`config.mk`:
```
export PLATFORM = ihp-sg13g2
export DESIGN_NAME = seq_cla_divider
export DESIGN_NICKNAME = d
export VERILOG_FILES = /design/src/rtl/seq_div_pkg.sv /design/src/rtl/cla_subtractor.sv /design/src/rtl/seq_cla_divider.sv
export SDC_FILE = /design/constraint.sdc
export NUM_CORES = 1
export LEC_CHECK = 0
export BUFFER_PORTS_ARGS = -buffer_cell sg13g2_buf_1
export CORE_UTILIZATION = 41
export CTS_CLUSTER_SIZE = 8
export DETAILED_ROUTE_END_ITERATION = 6
export GPL_TIMING_DRIVEN = 0
export HOLD_SLACK_MARGIN = 0.02
export PLACE_DENSITY = 0.65
export SETUP_SLACK_MARGIN = 0.4
export SLEW_MARGIN = 20
export SYNTH_ARGS = -nofsm -noshare
export SYNTH_HDL_FRONTEND = slang
export SYNTH_SLANG_ARGS = --single-unit
```
`constraint.sdc`:
```
create_clock -name clk -period 2.05 [get_ports clk]
set_clock_uncertainty 0.15 [all_clocks]
set_input_delay 0.205 -clock clk [delete_from_list [all_inputs] [get_ports clk]]
set_output_delay 0.205 -clock clk [all_outputs]
set_load 0.005 [all_outputs]
```
`src/rtl/seq_div_pkg.sv`:
```
// Shared definitions for the sequential restoring divider.
//   state_t       : divider control states
//   DEFAULT_WIDTH : default operand/result width
package seq_div_pkg;

    localparam int DEFAULT_WIDTH = 8;

    typedef enum logic [1:0] {
        IDLE = 2'd0,
        RUN  = 2'd1,
        DONE = 2'd2
    } state_t;

endpackage

```
`src/rtl/cla_subtractor.sv`:
```
// Combinational carry-lookahead subtractor: diff = a - b = a + ~b + 1.
// Ports:
//   a, b      : N-bit unsigned operands
//   diff      : N-bit difference (modulo 2^N)
//   no_borrow : carry out of the top bit; 1 when a >= b
module cla_subtractor #(
    parameter int N = 9
) (
    input  logic [N-1:0] a,
    input  logic [N-1:0] b,
    output logic [N-1:0] diff,
    output logic         no_borrow
);

    logic [N-1:0] p;
    logic [N-1:0] g;
    logic [N:0]   c;

    // Generate/propagate terms are taken against the inverted subtrahend.
    assign p = a ^ ~b;
    assign g = a & ~b;

    // NOTE: a combinational block assigns every output on every path before
    // any conditional logic, so no latch can be inferred.
    always_comb begin
        c[0] = 1'b1;  // the "+1" of the two's-complement negation
        for (int i = 0; i < N; i++) begin
            c[i+1] = g[i] | (p[i] & c[i]);
        end
    end

    assign diff      = p ^ c[N-1:0];
    assign no_borrow = c[N];

endmodule

```
`src/rtl/seq_cla_divider.sv`:
```
// Multi-cycle unsigned restoring divider with a start/done handshake.
// One quotient bit is produced per RUN cycle using a single trial
// subtraction through a WIDTH+1 bit carry-lookahead subtractor.
// Ports:
//   clk, rst            : rising-edge clock, asynchronous active-high reset
//   start               : request, accepted only in IDLE or DONE
//   dividend, divisor   : operands, captured on an accepted start
//   busy                : high while iterating
//   done                : one-cycle pulse, results valid in that cycle
//   quotient, remainder : results, held until the next completion
//   div_by_zero         : set with done when the divisor was zero
module seq_cla_divider
    import seq_div_pkg::*;
#(
    parameter int WIDTH = DEFAULT_WIDTH
) (
    input  logic             clk,
    input  logic             rst,
    input  logic             start,
    input  logic [WIDTH-1:0] dividend,
    input  logic [WIDTH-1:0] divisor,
    output logic             busy,
    output logic             done,
    output logic [WIDTH-1:0] quotient,
    output logic [WIDTH-1:0] remainder,
    output logic             div_by_zero
);

    localparam int            CW        = $clog2(WIDTH + 1);
    localparam logic [CW-1:0] LAST_ITER = CW'(WIDTH - 1);

    state_t           state;
    state_t           state_next;
    logic             accept;
    logic             last_iter;

    logic [WIDTH-1:0] q;        // dividend shifting out, quotient shifting in
    logic [WIDTH-1:0] d;        // captured divisor
    logic [WIDTH:0]   r;        // partial remainder, one guard bit
    logic [CW-1:0]    cnt;      // iterations completed

    logic [WIDTH:0]   r_shift;
    logic [WIDTH:0]   t;
    logic             no_borrow;
    logic [WIDTH:0]   r_next;
    logic [WIDTH-1:0] q_next;

    // The guard bit of r only ever holds a restored value < divisor, so it
    // is always 0 and is never shifted onward.
    logic             unused_r_msb;
    assign unused_r_msb = r[WIDTH];

    // ---------------- datapath ----------------
    assign r_shift = {r[WIDTH-1:0], q[WIDTH-1]};

    cla_subtractor #(
        .N (WIDTH + 1)
    ) u_sub (
        .a         (r_shift),
        .b         ({1'b0, d}),
        .diff      (t),
        .no_borrow (no_borrow)
    );

    // Keep the difference only when it did not go negative.
    assign r_next = no_borrow ? t : r_shift;
    assign q_next = {q[WIDTH-2:0], no_borrow};

    // ---------------- control ----------------
    always_ff @(posedge clk or posedge rst) begin
        // NOTE: sequential state uses non-blocking assignments so every
        // register samples pre-edge values, independent of block ordering.
        if (rst) begin
            state <= IDLE;
        end else begin
            state <= state_next;
        end
    end

    always_comb begin
        state_next = state;
        accept     = 1'b0;
        last_iter  = 1'b0;
        case (state)
            IDLE, DONE: begin
                if (start) begin
                    accept     = 1'b1;
                    state_next = (divisor == '0) ? DONE : RUN;
                end else if (state == DONE) begin
                    state_next = IDLE;
                end
            end
            RUN: begin
                if (cnt == LAST_ITER) begin
                    last_iter  = 1'b1;
                    state_next = DONE;
                end
            end
            default: state_next = IDLE;
        endcase
    end

    assign busy = (state == RUN);
    assign done = (state == DONE);

    always_ff @(posedge clk or posedge rst) begin
        // NOTE: every register here, including the working operands, is
        // reset so no partial result from an aborted division survives.
        if (rst) begin
            q           <= '0;
            d           <= '0;
            r           <= '0;
            cnt         <= '0;
            quotient    <= '0;
            remainder   <= '0;
            div_by_zero <= 1'b0;
        end else if (accept) begin
            q   <= dividend;
            d   <= divisor;
            r   <= '0;
            cnt <= '0;
            if (divisor == '0) begin
                quotient    <= '1;
                remainder   <= dividend;
                div_by_zero <= 1'b1;
            end
        end else if (state == RUN) begin
            q   <= q_next;
            r   <= r_next;
            cnt <= cnt + 1'b1;
            // Results are published from the final iteration's next values,
            // so they are valid in the same cycle done rises.
            if (last_iter) begin
                quotient    <= q_next;
                remainder   <= r_next[WIDTH-1:0];
                div_by_zero <= 1'b0;
            end
        end
    end

endmodule

```
==> metrics.log, run 1 <==
INFO  metric outcome = completed
INFO  metric maxCapViolations = 0
INFO  metric period_minus_slack = 1.69 ns
INFO  metric drt_iter0_drc = 145
INFO  metric netlist_instances = 261
INFO  metric io-pin-count = 38
INFO  metric fin_crit_sh = 82.5%
INFO  metric h-tree-depth = 3
INFO  metric max_clock_freq = 592 MHz
INFO  metric die_width = 137 µm
INFO  metric final_net_count = 394
INFO  metric drt_pre_antenna_iters = 4
INFO  metric place.detailed.instances = 317
INFO  metric port_buffers = 37
INFO  metric avgRoutedWirePerCell = 24.7 µm
INFO  metric fin_setup_tns = 0 ns
INFO  metric post_route_cells_drive_above_1_share = 9.89%
INFO  metric maximum_number_of_pins_on_one_net_before_global_route_repair = 9
INFO  metric antenna_violations_before_repair = 0
INFO  metric holdWs = 0.0309 ns
INFO  metric synth_sequential_area_ratio = 53.5%
INFO  metric grt_overflow = 0
INFO  metric clock_path_buffers = 2
INFO  metric synth.lib_cells_used.distinct = 29
INFO  metric place.detailed.hpwl = 6.70 mm
INFO  metric worst_setup_path_startpoint = q[7]$_DFFE_PP0P_
INFO  metric clk_pin_slew = 0.05 ns
INFO  metric netlist_area_before_placement = 0.00431 mm²
INFO  metric metal4RoutedLength = 374 µm
INFO  metric finalSetupViolations = 0
INFO  metric worst_slew_pin_slew = 0.246 ns
INFO  metric gp_congestion = 0.482
INFO  metric hold_path_class = input pin to flip-flop
INFO  metric final-instance-count-excl-fill = 374
INFO  metric hold_viol = 0
INFO  metric p_leak = 315 nW
INFO  metric max-slew-margin-rel = 90.2%
INFO  metric netlist.top_cell.by_area = dfrbpq_1
INFO  metric timing.final.ws_setup = 0.359 ns
INFO  metric cts_made_buffers = 9
INFO  metric hold_start = dividend[1]
INFO  metric final_common_cell = buf_1
INFO  metric taps = 0
INFO  metric routed_via_count_divided_by_cell_count = 5.90
INFO  metric layout_common_cells = 92 x buf_1, 44 x dfrbpq_1, 32 x nand2_1
INFO  metric drc_errors = 0
INFO  metric metal2_length = 5.13 mm
INFO  metric num_antenna_cells = 0
INFO  metric ys_warn_count = 1
INFO  metric peakVddDrop = 6490 µV
INFO  metric synth.avg_cell_area = 16.5 µm²
INFO  metric drv_fanout = 0
INFO  metric timing.critical_path.arrival = 1.66 ns
INFO  metric timing_worst_setup_path_type = flip-flop to flip-flop
INFO  metric dieArea = 0.0189 mm²
INFO  metric yosys_most_used_dff = dfrbpq_1
INFO  metric crit_path_max_fanout = 3
INFO  metric worstSkewPairLatency = 0.23 ns
INFO  metric worstReg2RegStart = q[7]$_DFFE_PP0P_
INFO  metric detailedPlace.worstSlack = -0.109 ns
INFO  metric worstSetupEndpointType = flip-flop
INFO  metric totalPowerFinal = 0.00425 W
INFO  metric antenna_violating_nets_post_route = 0
INFO  metric die_h = 137 µm
INFO  metric metal3RoutedLength = 3.73 mm
INFO  metric timing.final.max_slew_violations = 0
INFO  metric ys_top_cells_by_area = dfrbpq_1 53%, nand2_1 6.2%, o21ai_1 5.3%, a21oi_1 4.2%, mux2_1 3.4%
INFO  metric areal_power_density_over_the_cells = 787 mW/mm²
INFO  metric tritoncts = done
INFO  metric critPathRequiredTime = 2.02 ns
INFO  metric startpoint_type = flip-flop
INFO  metric via_count = 2205
INFO  metric clock_tree_root = buf_4
INFO  metric rows = 26
INFO  metric synth_top_cell_area_share = 53.5%
INFO  metric mappedNetlistNets = 280
INFO  metric grt_usage = 6.75%
INFO  metric global_route_wire_length_before_repair = 14.3 mm
INFO  metric start_util = 43.1%
INFO  metric areaGrowthSynthToFinish = 25.3%
INFO  metric rsz0062_at_grt = true
INFO  metric grt_pass1_vias = 2247
INFO  metric placeableCoreArea = 0.0100 mm²
INFO  metric synth_seq_cells = 47
INFO  metric route.final.wire_length = 9.23 mm
INFO  metric cts.sink_count = 47
[synth_stat cells (all sizes together), types with 3 or more instances]
master   n
nor2b    8
inv     19
o21ai   25
nand2   38
xor2     8
xnor2    8
a221oi   5
nor2    19
a21oi   20
nor3     7
nand2b  11
buf     11
nand3    4
dfrbpq  47
mux2     8
a22oi    9
nand4    3
[report_power, final]
part	internal, W	switching [W]
Clock	0.000163	0.000196
Combinational	0.000890	0.000910
Sequential	0.00188	0.000214
[flip-flops by register name, indices dropped and copies added (netlist names)]
signal and count:
d 8, q 8, quotient 8, r 8, remainder 8, cnt 4, state 2, div_by_zero 1
[critical path, cell delays in order (launching register included)]
cell      delay (ns)
dfrbpq_2        0.20
nand2b_2        0.10
nand2_2         0.09
a221oi_1        0.20
o21ai_1         0.16
buf_1           0.11
a221oi_1        0.16
xor2_1          0.20
buf_1           0.10
a21o_1          0.09
[stage by stage]
stage	area, µm²	utilization [%]
after CTS	5140	51.4
after detailed placement	4710	47.1
after floorplan	4310	-
after global placement	4570	45.7
final	5400	54.0
after global routing	5400	54.0
[cells by family (layout without fill, tap and decap cells)]
| kind of cell | count (synthesis) | count (layout) | synth area share (%) |
|---|---|---|---|
| and+or+nand+nor | 99 | 99 | 19.2 |
| AOI/OAI and AO/OA | 61 | 61 | 14.0 |
| DFF | 47 | 47 | 53.5 |
| buffers and inverters | 30 | 143 | 4.51 |
| xor gates and xnor gates | 16 | 16 | 5.39 |
| muxes | 8 | 8 | 3.37 |
[area by class of cell]
class                      instances  area, µm²
clock inverter                     1       5.44
timing repair buffer             103        882
fill                             577       4600
multi-input combinational        184       1840
clock buffer                       9        131
inverter                          19        116
sequential                        47       2310
buffer                            11        114
[per-layer routing]
metal	vias up	GRT usage (%)	share of wire (%)
Metal2	992	18.3	56
Metal3	60	9.78	40
Metal5	-	0	0
Metal1	1153	-	-
Metal4	0	0	4.1
[final timing paths]
check                                  endpoint  slack [ns]  cells after the start
setup / recovery               r[1]$_DFFE_PP0P_        0.36                      9
setup reg to reg               r[1]$_DFFE_PP0P_        0.36                      9
min in group asynchronous      r[6]$_DFFE_PP0P_        0.24                      3
hold / removal                 q[1]$_DFFE_PP0P_        0.03                      3
max in group asynchronous  state[1]$_DFFE_PP0P_        1.09                      4
hold reg to reg                r[5]$_DFFE_PP0P_        0.14                      2
[timing repair]
| item | CTS | global route |
|---|---|---|
| resized for setup | 10 | 21 |
| pin swaps | 7 | 21 |
| hold buffers | 5 | 4 |
| endpoints found under the hold margin | 5 | 4 |
| endpoints found under the setup margin | 26 | 26 |
| setup buffers | 23 | 15 |
| gates cloned | 0 | 0 |
Power figures use the tool's default switching activity.
==> run 2: changes to the inputs <==
Settings changed: ABC_AREA set to 1.
Clock period 2.05 ns to 1.6 ns, I/O delays scaled along.
==> run 2 against run 1 <==
Compared with the run above: the run now ends with negative setup slack unresolved; synthesized area shrank 2.1%; sequential share of layout area down 1.9 points; global-route usage grew 0.36 points; worst setup slack lost 0.57 ns; final area increased by 5.0%; sequential power is 24% higher; critical path depth rose by 10; utilization rose by 3.3 points; hold slack improved by 0.010 ns; register-to-register slack got worse by 0.57 ns; largest cell class unchanged.
==> metrics.log, run 2 <==
INFO  metric mappedNetlistNets = 295 (+5.4%)
INFO  metric critical_path.slowest_cell = dfrbpq_2
INFO  metric ys_warn_count = 1 (unchanged)
INFO  metric maximum_number_of_pins_on_one_net_before_global_route_repair = 9 (unchanged)
INFO  metric cts.sink_count = 47 (unchanged)
INFO  metric port_buffers = 37 (unchanged)
INFO  metric timing_worst_setup_path_type = flip-flop to flip-flop
INFO  metric worstSetupEndpointType = flip-flop
INFO  metric rows = 26 (unchanged)
INFO  metric fin_area = 0.00567 mm² (+5.0%)
INFO  metric drt_pre_antenna_iters = 4 (unchanged)
INFO  metric num_antenna_cells = 0 (unchanged)
INFO  metric fin_setup_tns = -1.34 ns (-1.34 ns)
INFO  metric grt_usage = 7.11% (+0.36 points)
INFO  metric totalPowerFinal = 0.00545 W (+28%)
INFO  metric netlist_area_before_placement = 0.00421 mm² (-2.1%)
INFO  metric io-pin-count = 38 (unchanged)
INFO  metric crit_path_max_fanout = 2 (-1)
INFO  metric ff_latch_area = 0.00232 mm² (+0.39%)
INFO  metric p_sw_share = 31.8% (+0.71 points)
INFO  metric outcome = complete, but fails checks
INFO  metric drt_iter0_drc = 168 (+16%)
INFO  metric max-slew-margin-rel = 89.9% (-0.27 points)
INFO  metric h-tree-depth = 3 (unchanged)
INFO  metric areal_power_density_over_the_cells = 962 mW/mm² (+22%)
INFO  metric failed_checks = negative setup slack
INFO  metric post_synth_most_frequent_cells = 53 x nand2_1, 47 x dfrbpq_1, 36 x inv_1
INFO  metric number_of_filler_cells_placed_in_the_layout = 545 (-5.5%)
INFO  metric path_common_cell = buf_1
INFO  metric timing.critical_path.arrival = 1.77 ns (+0.11 ns)
INFO  metric netlist_instances = 276 (+5.7%)
INFO  metric synth_seq_cells = 47 (unchanged)
INFO  metric clock_path_buffers = 2 (unchanged)
INFO  metric synth_top_cell_area_share = 54.6% (+1.2 points)
INFO  metric final_common_cell = buf_1
INFO  metric start_util = 42.5% (-0.51 points)
INFO  metric worst_hold_path.num_cells = 4 (+1)
INFO  metric dieArea = 0.0186 mm² (-1.6%)
INFO  metric finish.utilization = 57.2% (+3.3 points)
INFO  metric clk_pin_slew = 0.05 ns (about the same)
INFO  metric drv_fanout = 0 (unchanged)
INFO  metric worstSkewPairLatency = 0.23 ns (about the same)
INFO  metric placedInstanceArea = 0.00463 mm² (-1.7%)
INFO  metric worst_slew_pin_slew = 0.253 ns (+0.00677 ns)
INFO  metric drc_errors = 0 (unchanged)
INFO  metric fin_crit_sh = 113% (+30 points)
INFO  metric clock_tree_root = buf_4
INFO  metric synth.avg_cell_area = 15.3 µm² (-7.4%)
INFO  metric multi_input_area = 0.00169 mm² (-8.3%)
INFO  metric p_leak = 301 nW (-4.4%)
INFO  metric cp_num_cells = 19 (+10)
INFO  metric peakVddDrop = 8060 µV (+24%)
INFO  metric post_route_cells_drive_above_1_share = 18.8% (+8.9 points)
INFO  metric areaGrowthSynthToFinish = 34.5%
INFO  metric maxCapViolations = 0 (unchanged)
INFO  metric route.final.wire_length = 9.46 mm (+2.5%)
INFO  metric rsz0062_at_grt = true
INFO  metric cts_made_buffers = 9 (unchanged)
INFO  metric grt_pass1_vias = 2292 (+2.0%)
INFO  metric place.detailed.hpwl = 6.43 mm (-4.0%)
INFO  metric period_minus_slack = 1.81 ns (+0.115 ns)
INFO  metric global_route_wire_length_before_repair = 14.5 mm (+1.1%)
INFO  metric timing.final.ws_setup = -0.206 ns (-0.565 ns)
INFO  metric via_count = 2253 (+2.2%)
INFO  metric critPathRequiredTime = 1.56 ns (-0.46 ns)
INFO  metric max_clock_freq = 554 MHz (-6.4%)
INFO  metric reported_net_switching_power = 0.00173 W (+31%)
INFO  metric antenna_violating_nets_post_route = 0 (unchanged)
INFO  metric hold_viol = 0 (unchanged)
INFO  metric avgRoutedWirePerCell = 22.9 µm (-7.4%)
INFO  metric antenna_violations_before_repair = 0 (unchanged)
INFO  metric timing.final.max_slew_violations = 0 (unchanged)
INFO  metric crit_family = buffers and inverters
INFO  metric worst_r2r_path_depth = 19 (+10)
INFO  metric gp_congestion = 0.468 (-2.8%)
INFO  metric yosys_most_used_dff = dfrbpq_1
INFO  metric crit_path_buffers_inverters = 14 (+12)
INFO  metric clock_power_share = 9.4% (+0.9 points)
INFO  metric startpoint_type = flip-flop
INFO  metric die_width = 136 µm (-0.79%)
INFO  metric tritoncts = done
INFO  metric routed_via_count_divided_by_cell_count = 5.44 (-7.7%)
INFO  metric hold_path_class = input pin to flip-flop
INFO  metric ys_top_cells_by_area = dfrbpq_1 55%, nand2_1 9.1%, o21ai_1 5.2%, nor2_1 4.8%, inv_1 4.6%
INFO  metric synth.lib_cells_used.distinct = 21 (-28%)
INFO  metric critical-path-max-stage-delay = 0.21 ns (about the same)
INFO  metric placeableCoreArea = 0.00991 mm² (-0.94%)
INFO  metric finalSetupViolations = 16 (+16)
INFO  metric crit_chain = inv_4 > nor2_2 > buf_1 > buf_1 > buf_1 > buf_1 > buf_2 > buf_2 > buf_2 > buf_2 > buf_1 > buf_1 > buf_1 > buf_1 > buf_1 > xor2_1 > o21ai_1 > nor2_1 > nor2_1
INFO  metric holdWs = 0.0412 ns (+0.0102 ns)
INFO  metric taps = 0 (unchanged)
INFO  metric layout_common_cells = 99 x buf_1, 47 x nand2_1, 39 x dfrbpq_1
INFO  metric post-synth-top-count-cell = nand2_1
INFO  metric power_frac_comb = 42.8% (+0.4 points)
INFO  metric grt_overflow = 0 (unchanged)
INFO  metric share_of_power_burned_in_registers = 47.8% (-1.4 points)
INFO  metric netlist.top_cell.by_area = dfrbpq_1
INFO  metric synth_sequential_area_ratio = 54.6% (+1.2 points)
INFO  metric final_net_count = 428 (+8.6%)
INFO  metric internal_power = 0.00372 W (+27%)
INFO  metric die_h = 136 µm (-0.79%)
==> run 2: changes by cell type in the layout (fill, tap and decap cells not counted), moves of 6 or more <==
| cell | previous run | this run |
|---|---|---|
| nand2_2 | 6 | 18 |
| nor2_1 | 17 | 26 |
| nor3_1 | 7 | 1 |
| nand2_1 | 32 | 47 |
| buf_2 | 8 | 14 |
| buf_1 | 92 | 99 |
| inv_1 | 19 | 30 |
| xor2_1 | 8 | 1 |
| mux2_1 | 8 | 0 |
| nand2b_1 | 10 | 3 |
| inv_2 | 0 | 6 |
==> run 2: logic make-up (layout without fill, tap and decap cells) <==
group,Yosys count,after routing,synth area share (%)
compound gates,48,48,10.8
xor+xnor,13,13,4.48
buf+inv,46,184,6.46
flops,47,47,54.6
simple gates,122,122,23.7
==> run 2: through the flow <==
stage                     setup WS, ns  instances
final                           -0.206        414
after CTS                      -0.0758        403
after floorplan                 0.0648        276
after detailed placement        -0.247        330
after global placement          -0.157        313
after global routing            -0.300        414
==> run 2: per-layer routing <==
metal / vias up / GRT usage [%] / routed length [µm]
Metal1: 1180 / - / -
Metal2: 994 / 18.4 / 5030
Metal3: 79 / 10.9 / 4010
Metal4: 0 / 0 / 416
Metal5: - / 0 / 0
==> run 2: worst paths after layout <==
kind | start | to | slack, ns
worst max-delay path | d[0]$_DFFE_PP0P_ | remainder[1]$_DFFE_PP0P_ | -0.21
worst min-delay path | dividend[4] | q[4]$_DFFE_PP0P_ | 0.04
worst max register to register | d[0]$_DFFE_PP0P_ | remainder[1]$_DFFE_PP0P_ | -0.21
worst min register to register | quotient[6]$_DFFE_PP0P_ | quotient[6]$_DFFE_PP0P_ | 0.15
max in group asynchronous | rst | d[1]$_DFFE_PP0P_ | 0.65
min in group asynchronous | rst | quotient[6]$_DFFE_PP0P_ | 0.27
==> run 2: worst register-to-register path, delay by kind of cell, from the launching register on <==
kind	cells	stage delay [ns]
buffers and inverters	14	0.94
flip-flops	1	0.21
AND/OR/NAND/NOR	3	0.19
XOR/XNOR	1	0.07
AO/OA/AOI/OAI	1	0.14
==> run 2: repair_timing <==
| action | 4_1_cts | 5_1_grt |
|---|---|---|
| setup endpoints to repair | 38 | 42 |
| pin swaps | 14 | 23 |
| gates resized for setup | 29 | 30 |
| endpoints found under the hold margin | 11 | 1 |
| setup buffers | 47 | 10 |
| hold buffers | 10 | 1 |
==> run 2: area by class of cell <==
| class | instances | area share (%) |
|---|---|---|
| clock inverter | 1 | 0.0960 |
| buffer | 8 | 1.47 |
| multi-input combinational | 183 | 29.8 |
| sequential | 47 | 40.9 |
| timing repair buffer | 122 | 20.6 |
| inverter | 38 | 4.13 |
| clock buffer | 15 | 3.07 |
==> run 2: power by group through the flow <==
stage | clock network [W] | registers (W) | logic (W)
2_1_floorplan | 0 | 0.00257 | 0.00123
3_3_place_gp | 0 | 0.00260 | 0.00162
3_5_place_dp | 0 | 0.00262 | 0.00172
4_1_cts | 0.000522 | 0.00260 | 0.00213
5_1_grt | 0.000575 | 0.00265 | 0.00260
6_report | 0.000512 | 0.00260 | 0.00234
==> run 3: changes to the inputs <==
Settings changed: CORE_UTILIZATION 41 to 30, PLACE_DENSITY 0.65 to 0.51.
==> run 3 against run 2 <==
Compared with the run above: final cell count is 3.1% higher; global-route usage fell by 1.2 points; sequential share of layout area shrank 0.74 points; the run still ends with negative setup slack unresolved; sequential power hardly changed; hold slack is essentially flat; register-to-register slack gained 0.13 ns; critical endpoint is now remainder[2]$_DFFE_PP0P_; via count increased by 1.2%; die area increased by 27%.
==> metrics.log, run 3 (synthesis gave the netlist of run 2 again) <==
INFO  metric num_antenna_cells = 0 (unchanged)
INFO  metric reported_net_switching_power = 0.00175 W (+1.1%)
INFO  metric fin_crit_sh = 105% (-7.9 points)
INFO  metric post_route_cells_drive_above_1_share = 17.1% (-1.7 points)
INFO  metric grt_overflow = 0 (unchanged)
INFO  metric critPathRequiredTime = 1.57 ns (about the same)
INFO  metric timing_worst_setup_path_type = flip-flop to flip-flop
INFO  metric holdWs = 0.0416 ns (+0.000498 ns)
INFO  metric areal_power_density_over_the_cells = 961 mW/mm² (-0.11%)
INFO  metric most_used_routing_layer_in_global_routing = Metal2
INFO  metric final_net_count = 441 (+3.0%)
INFO  metric clock_tree_root = buf_4
INFO  metric h-tree-depth = 3 (unchanged)
INFO  metric maximum_number_of_pins_on_one_net_before_global_route_repair = 9 (unchanged)
INFO  metric drt_iter0_drc = 138 (-18%)
INFO  metric p_sw_share = 31.7% (-0.11 points)
INFO  metric p_leak = 506 nW (+68%)
INFO  metric power_frac_comb = 43.8% (+1.0 points)
INFO  metric cts.sink_count = 47 (unchanged)
INFO  metric areaGrowthSynthToFinish = 36.6%
INFO  metric die_h = 154 µm (+13%)
INFO  metric routed_via_count_divided_by_cell_count = 5.34 (-1.9%)
INFO  metric global_route.usage.metal3 = 8.79% (-2.1 points)
INFO  metric startpoint_type = flip-flop
INFO  metric final-instance-count-excl-fill = 427 (+3.1%)
INFO  metric io-pin-count = 38 (unchanged)
INFO  metric worstSetupEndpointType = flip-flop
INFO  metric gp_congestion = 0.463 (-1.2%)
INFO  metric via_count = 2279 (+1.2%)
INFO  metric place.detailed.hpwl = 6.81 mm (+5.8%)
INFO  metric grt_usage = 5.93% (-1.2 points)
INFO  metric critical_path.slowest_cell = dfrbpq_1
INFO  metric max-slew-margin-rel = 90.0% (+0.11 points)
INFO  metric grt_pass1_vias = 2386 (+4.1%)
INFO  metric placedInstanceArea = 0.00463 mm² (unchanged)
INFO  metric tritoncts = done
INFO  metric max_clock_freq = 596 MHz (+7.5%)
INFO  metric internal_power = 0.00378 W (+1.7%)
INFO  metric rsz0062_at_grt = true
INFO  metric route.final.wire_length = 9.97 mm (+5.3%)
INFO  metric antenna_violations_before_repair = 0 (unchanged)
INFO  metric clock_power_share = 9.5% (about the same)
INFO  metric taps = 0 (unchanged)
INFO  metric path_common_cell = nand2_2
INFO  metric timing.final.max_slew_violations = 0 (unchanged)
INFO  metric groute.layer.metal4.usage = 0.600% (+0.60 points)
INFO  metric worstSkewPairLatency = 0.24 ns (about the same)
INFO  metric peakVddDrop = 8340 µV (+3.5%)
INFO  metric crit_path_buffers_inverters = 1 (-13)
INFO  metric antenna_violating_nets_post_route = 0 (unchanged)
INFO  metric timing.final.ws_setup = -0.0793 ns (+0.127 ns)
INFO  metric start_util = 31.5% (-11 points)
INFO  metric share_of_power_burned_in_registers = 46.7% (-1.1 points)
INFO  metric final_common_cell = buf_1
INFO  metric port_buffers = 37 (unchanged)
INFO  metric maxCapViolations = 0 (unchanged)
INFO  metric outcome = complete, but fails checks
INFO  metric critical-path-max-stage-delay = 0.23 ns (+0.02 ns)
INFO  metric drv_fanout = 0 (unchanged)
INFO  metric global_route_wire_length_before_repair = 15.4 mm (+6.5%)
INFO  metric clk_pin_slew = 0.05 ns (about the same)
INFO  metric crit_chain = xnor2_1 > nand2_1 > nand2_2 > nand2_2 > nand2_2 > nand2_2 > nand2_2 > nand2_2 > nand2_2 > nand2_2 > nand2_2 > nand2_2 > nand2_2 > nand2_2 > buf_4 > o21ai_1 > nor2b_2 > nor2_1
INFO  metric drc_errors = 0 (unchanged)
INFO  metric cts_made_buffers = 9 (unchanged)
INFO  metric crit_path_max_fanout = 4 (+2)
INFO  metric crit_family = simple AND/OR/NAND/NOR gates
INFO  metric layout_common_cells = 116 x buf_1, 47 x nand2_1, 42 x dfrbpq_1
INFO  metric failed_checks = negative setup slack
INFO  metric clock_path_buffers = 2 (unchanged)
INFO  metric rows = 30 (+15%)
INFO  metric hold_path_class = input pin to flip-flop
INFO  metric fin_area = 0.00576 mm² (+1.6%)
INFO  metric dieArea = 0.0236 mm² (+27%)
INFO  metric avgRoutedWirePerCell = 23.3 µm (+2.1%)
INFO  metric finalSetupViolations = 20 (+4)
INFO  metric hold_viol = 0 (unchanged)
INFO  metric period_minus_slack = 1.68 ns (-0.127 ns)
INFO  metric setup.reg_to_reg.worst_slack = -0.08 ns (+0.13 ns)
INFO  metric worst_slew_pin_slew = 0.250 ns (-0.00284 ns)
INFO  metric place.detailed.instances = 330 (unchanged)
INFO  metric grt_util_metal2 = 15.2% (-3.2 points)
INFO  metric placeableCoreArea = 0.0134 mm² (+35%)
INFO  metric timing.critical_path.arrival = 1.65 ns (-0.12 ns)
INFO  metric die_width = 154 µm (+13%)
INFO  metric detailedPlace.worstSlack = -0.367 ns (-0.120 ns)
INFO  metric totalPowerFinal = 0.00553 W (+1.5%)
INFO  metric drt_pre_antenna_iters = 5 (+1)
INFO  metric number_of_filler_cells_placed_in_the_layout = 854 (+57%)
-- run 3: cell types whose count changed in the layout (fill, tap and decap cells not counted), sizes merged --
cell / delta
buf: +12
dlygate4sd3: +1
-- run 3: area by class of cell --
| type | count | area (µm²) | area share, % |
|---|---|---|---|
| Buffer | 8 | 81.6 | 1.42 |
| Clock buffer | 15 | 174 | 3.02 |
| Multi-Input combinational cell | 183 | 1690 | 29.4 |
| Clock inverter | 1 | 5.44 | 0.0945 |
| Sequential cell | 47 | 2310 | 40.1 |
| Inverter | 38 | 243 | 4.22 |
| Timing Repair Buffer | 135 | 1250 | 21.7 |
-- run 3: path summary, 6_finish.rpt --
path                       depth (start not counted)                  endpoint               startpoint
setup / recovery                                  18  remainder[2]$_DFFE_PP0P_         r[1]$_DFFE_PP0P_
hold / removal                                     4          q[6]$_DFFE_PP0P_              dividend[6]
setup reg to reg                                  18  remainder[2]$_DFFE_PP0P_         r[1]$_DFFE_PP0P_
hold reg to reg                                    2   quotient[4]$_DFFE_PP0P_  quotient[4]$_DFFE_PP0P_
max in group asynchronous                          4          d[2]$_DFFE_PP0P_                      rst
min in group asynchronous                          3          d[7]$_DFFE_PP0P_                      rst
-- run 3: per-layer routing --
layer | share of wire [%] | wire length [µm]
Metal5 | 0 | 0
Metal2 | 53 | 5300
Metal4 | 5.4 | 534
Metal3 | 41 | 4130
-- run 3: stage by stage --
step / TNS (ns) / util (%)
after global placement: -2.43 / 33.7
final: -0.998 / 43.0
after CTS: -0.339 / 41.9
after detailed placement: -3.76 / 34.6
after floorplan: 0 / -
after global routing: -3.79 / 43.0
-- run 3: power by group through the flow --
stage | clock network [W] | registers, W | logic [W]
6_report | 0.000527 | 0.00258 | 0.00242
5_1_grt | 0.000590 | 0.00263 | 0.00272
4_1_cts | 0.000545 | 0.00258 | 0.00224
3_5_place_dp | 0 | 0.00261 | 0.00173
3_3_place_gp | 0 | 0.00261 | 0.00165
2_1_floorplan | 0 | 0.00257 | 0.00123
-- run 3: repair_timing --
action / in CTS / in global routing
hold buffers: 12 / 0
pin swaps: 17 / 15
endpoints found under the hold margin: 13 / 0
gates resized for setup: 35 / 17
setup endpoints to repair: 39 / 44
setup buffers: 60 / 9
-- run 3: tightest hold or removal path, cell delays in order --
cell     delay (ns)
buf_1          0.05
nor2b_1        0.08
a21oi_1        0.05
o21ai_1        0.05
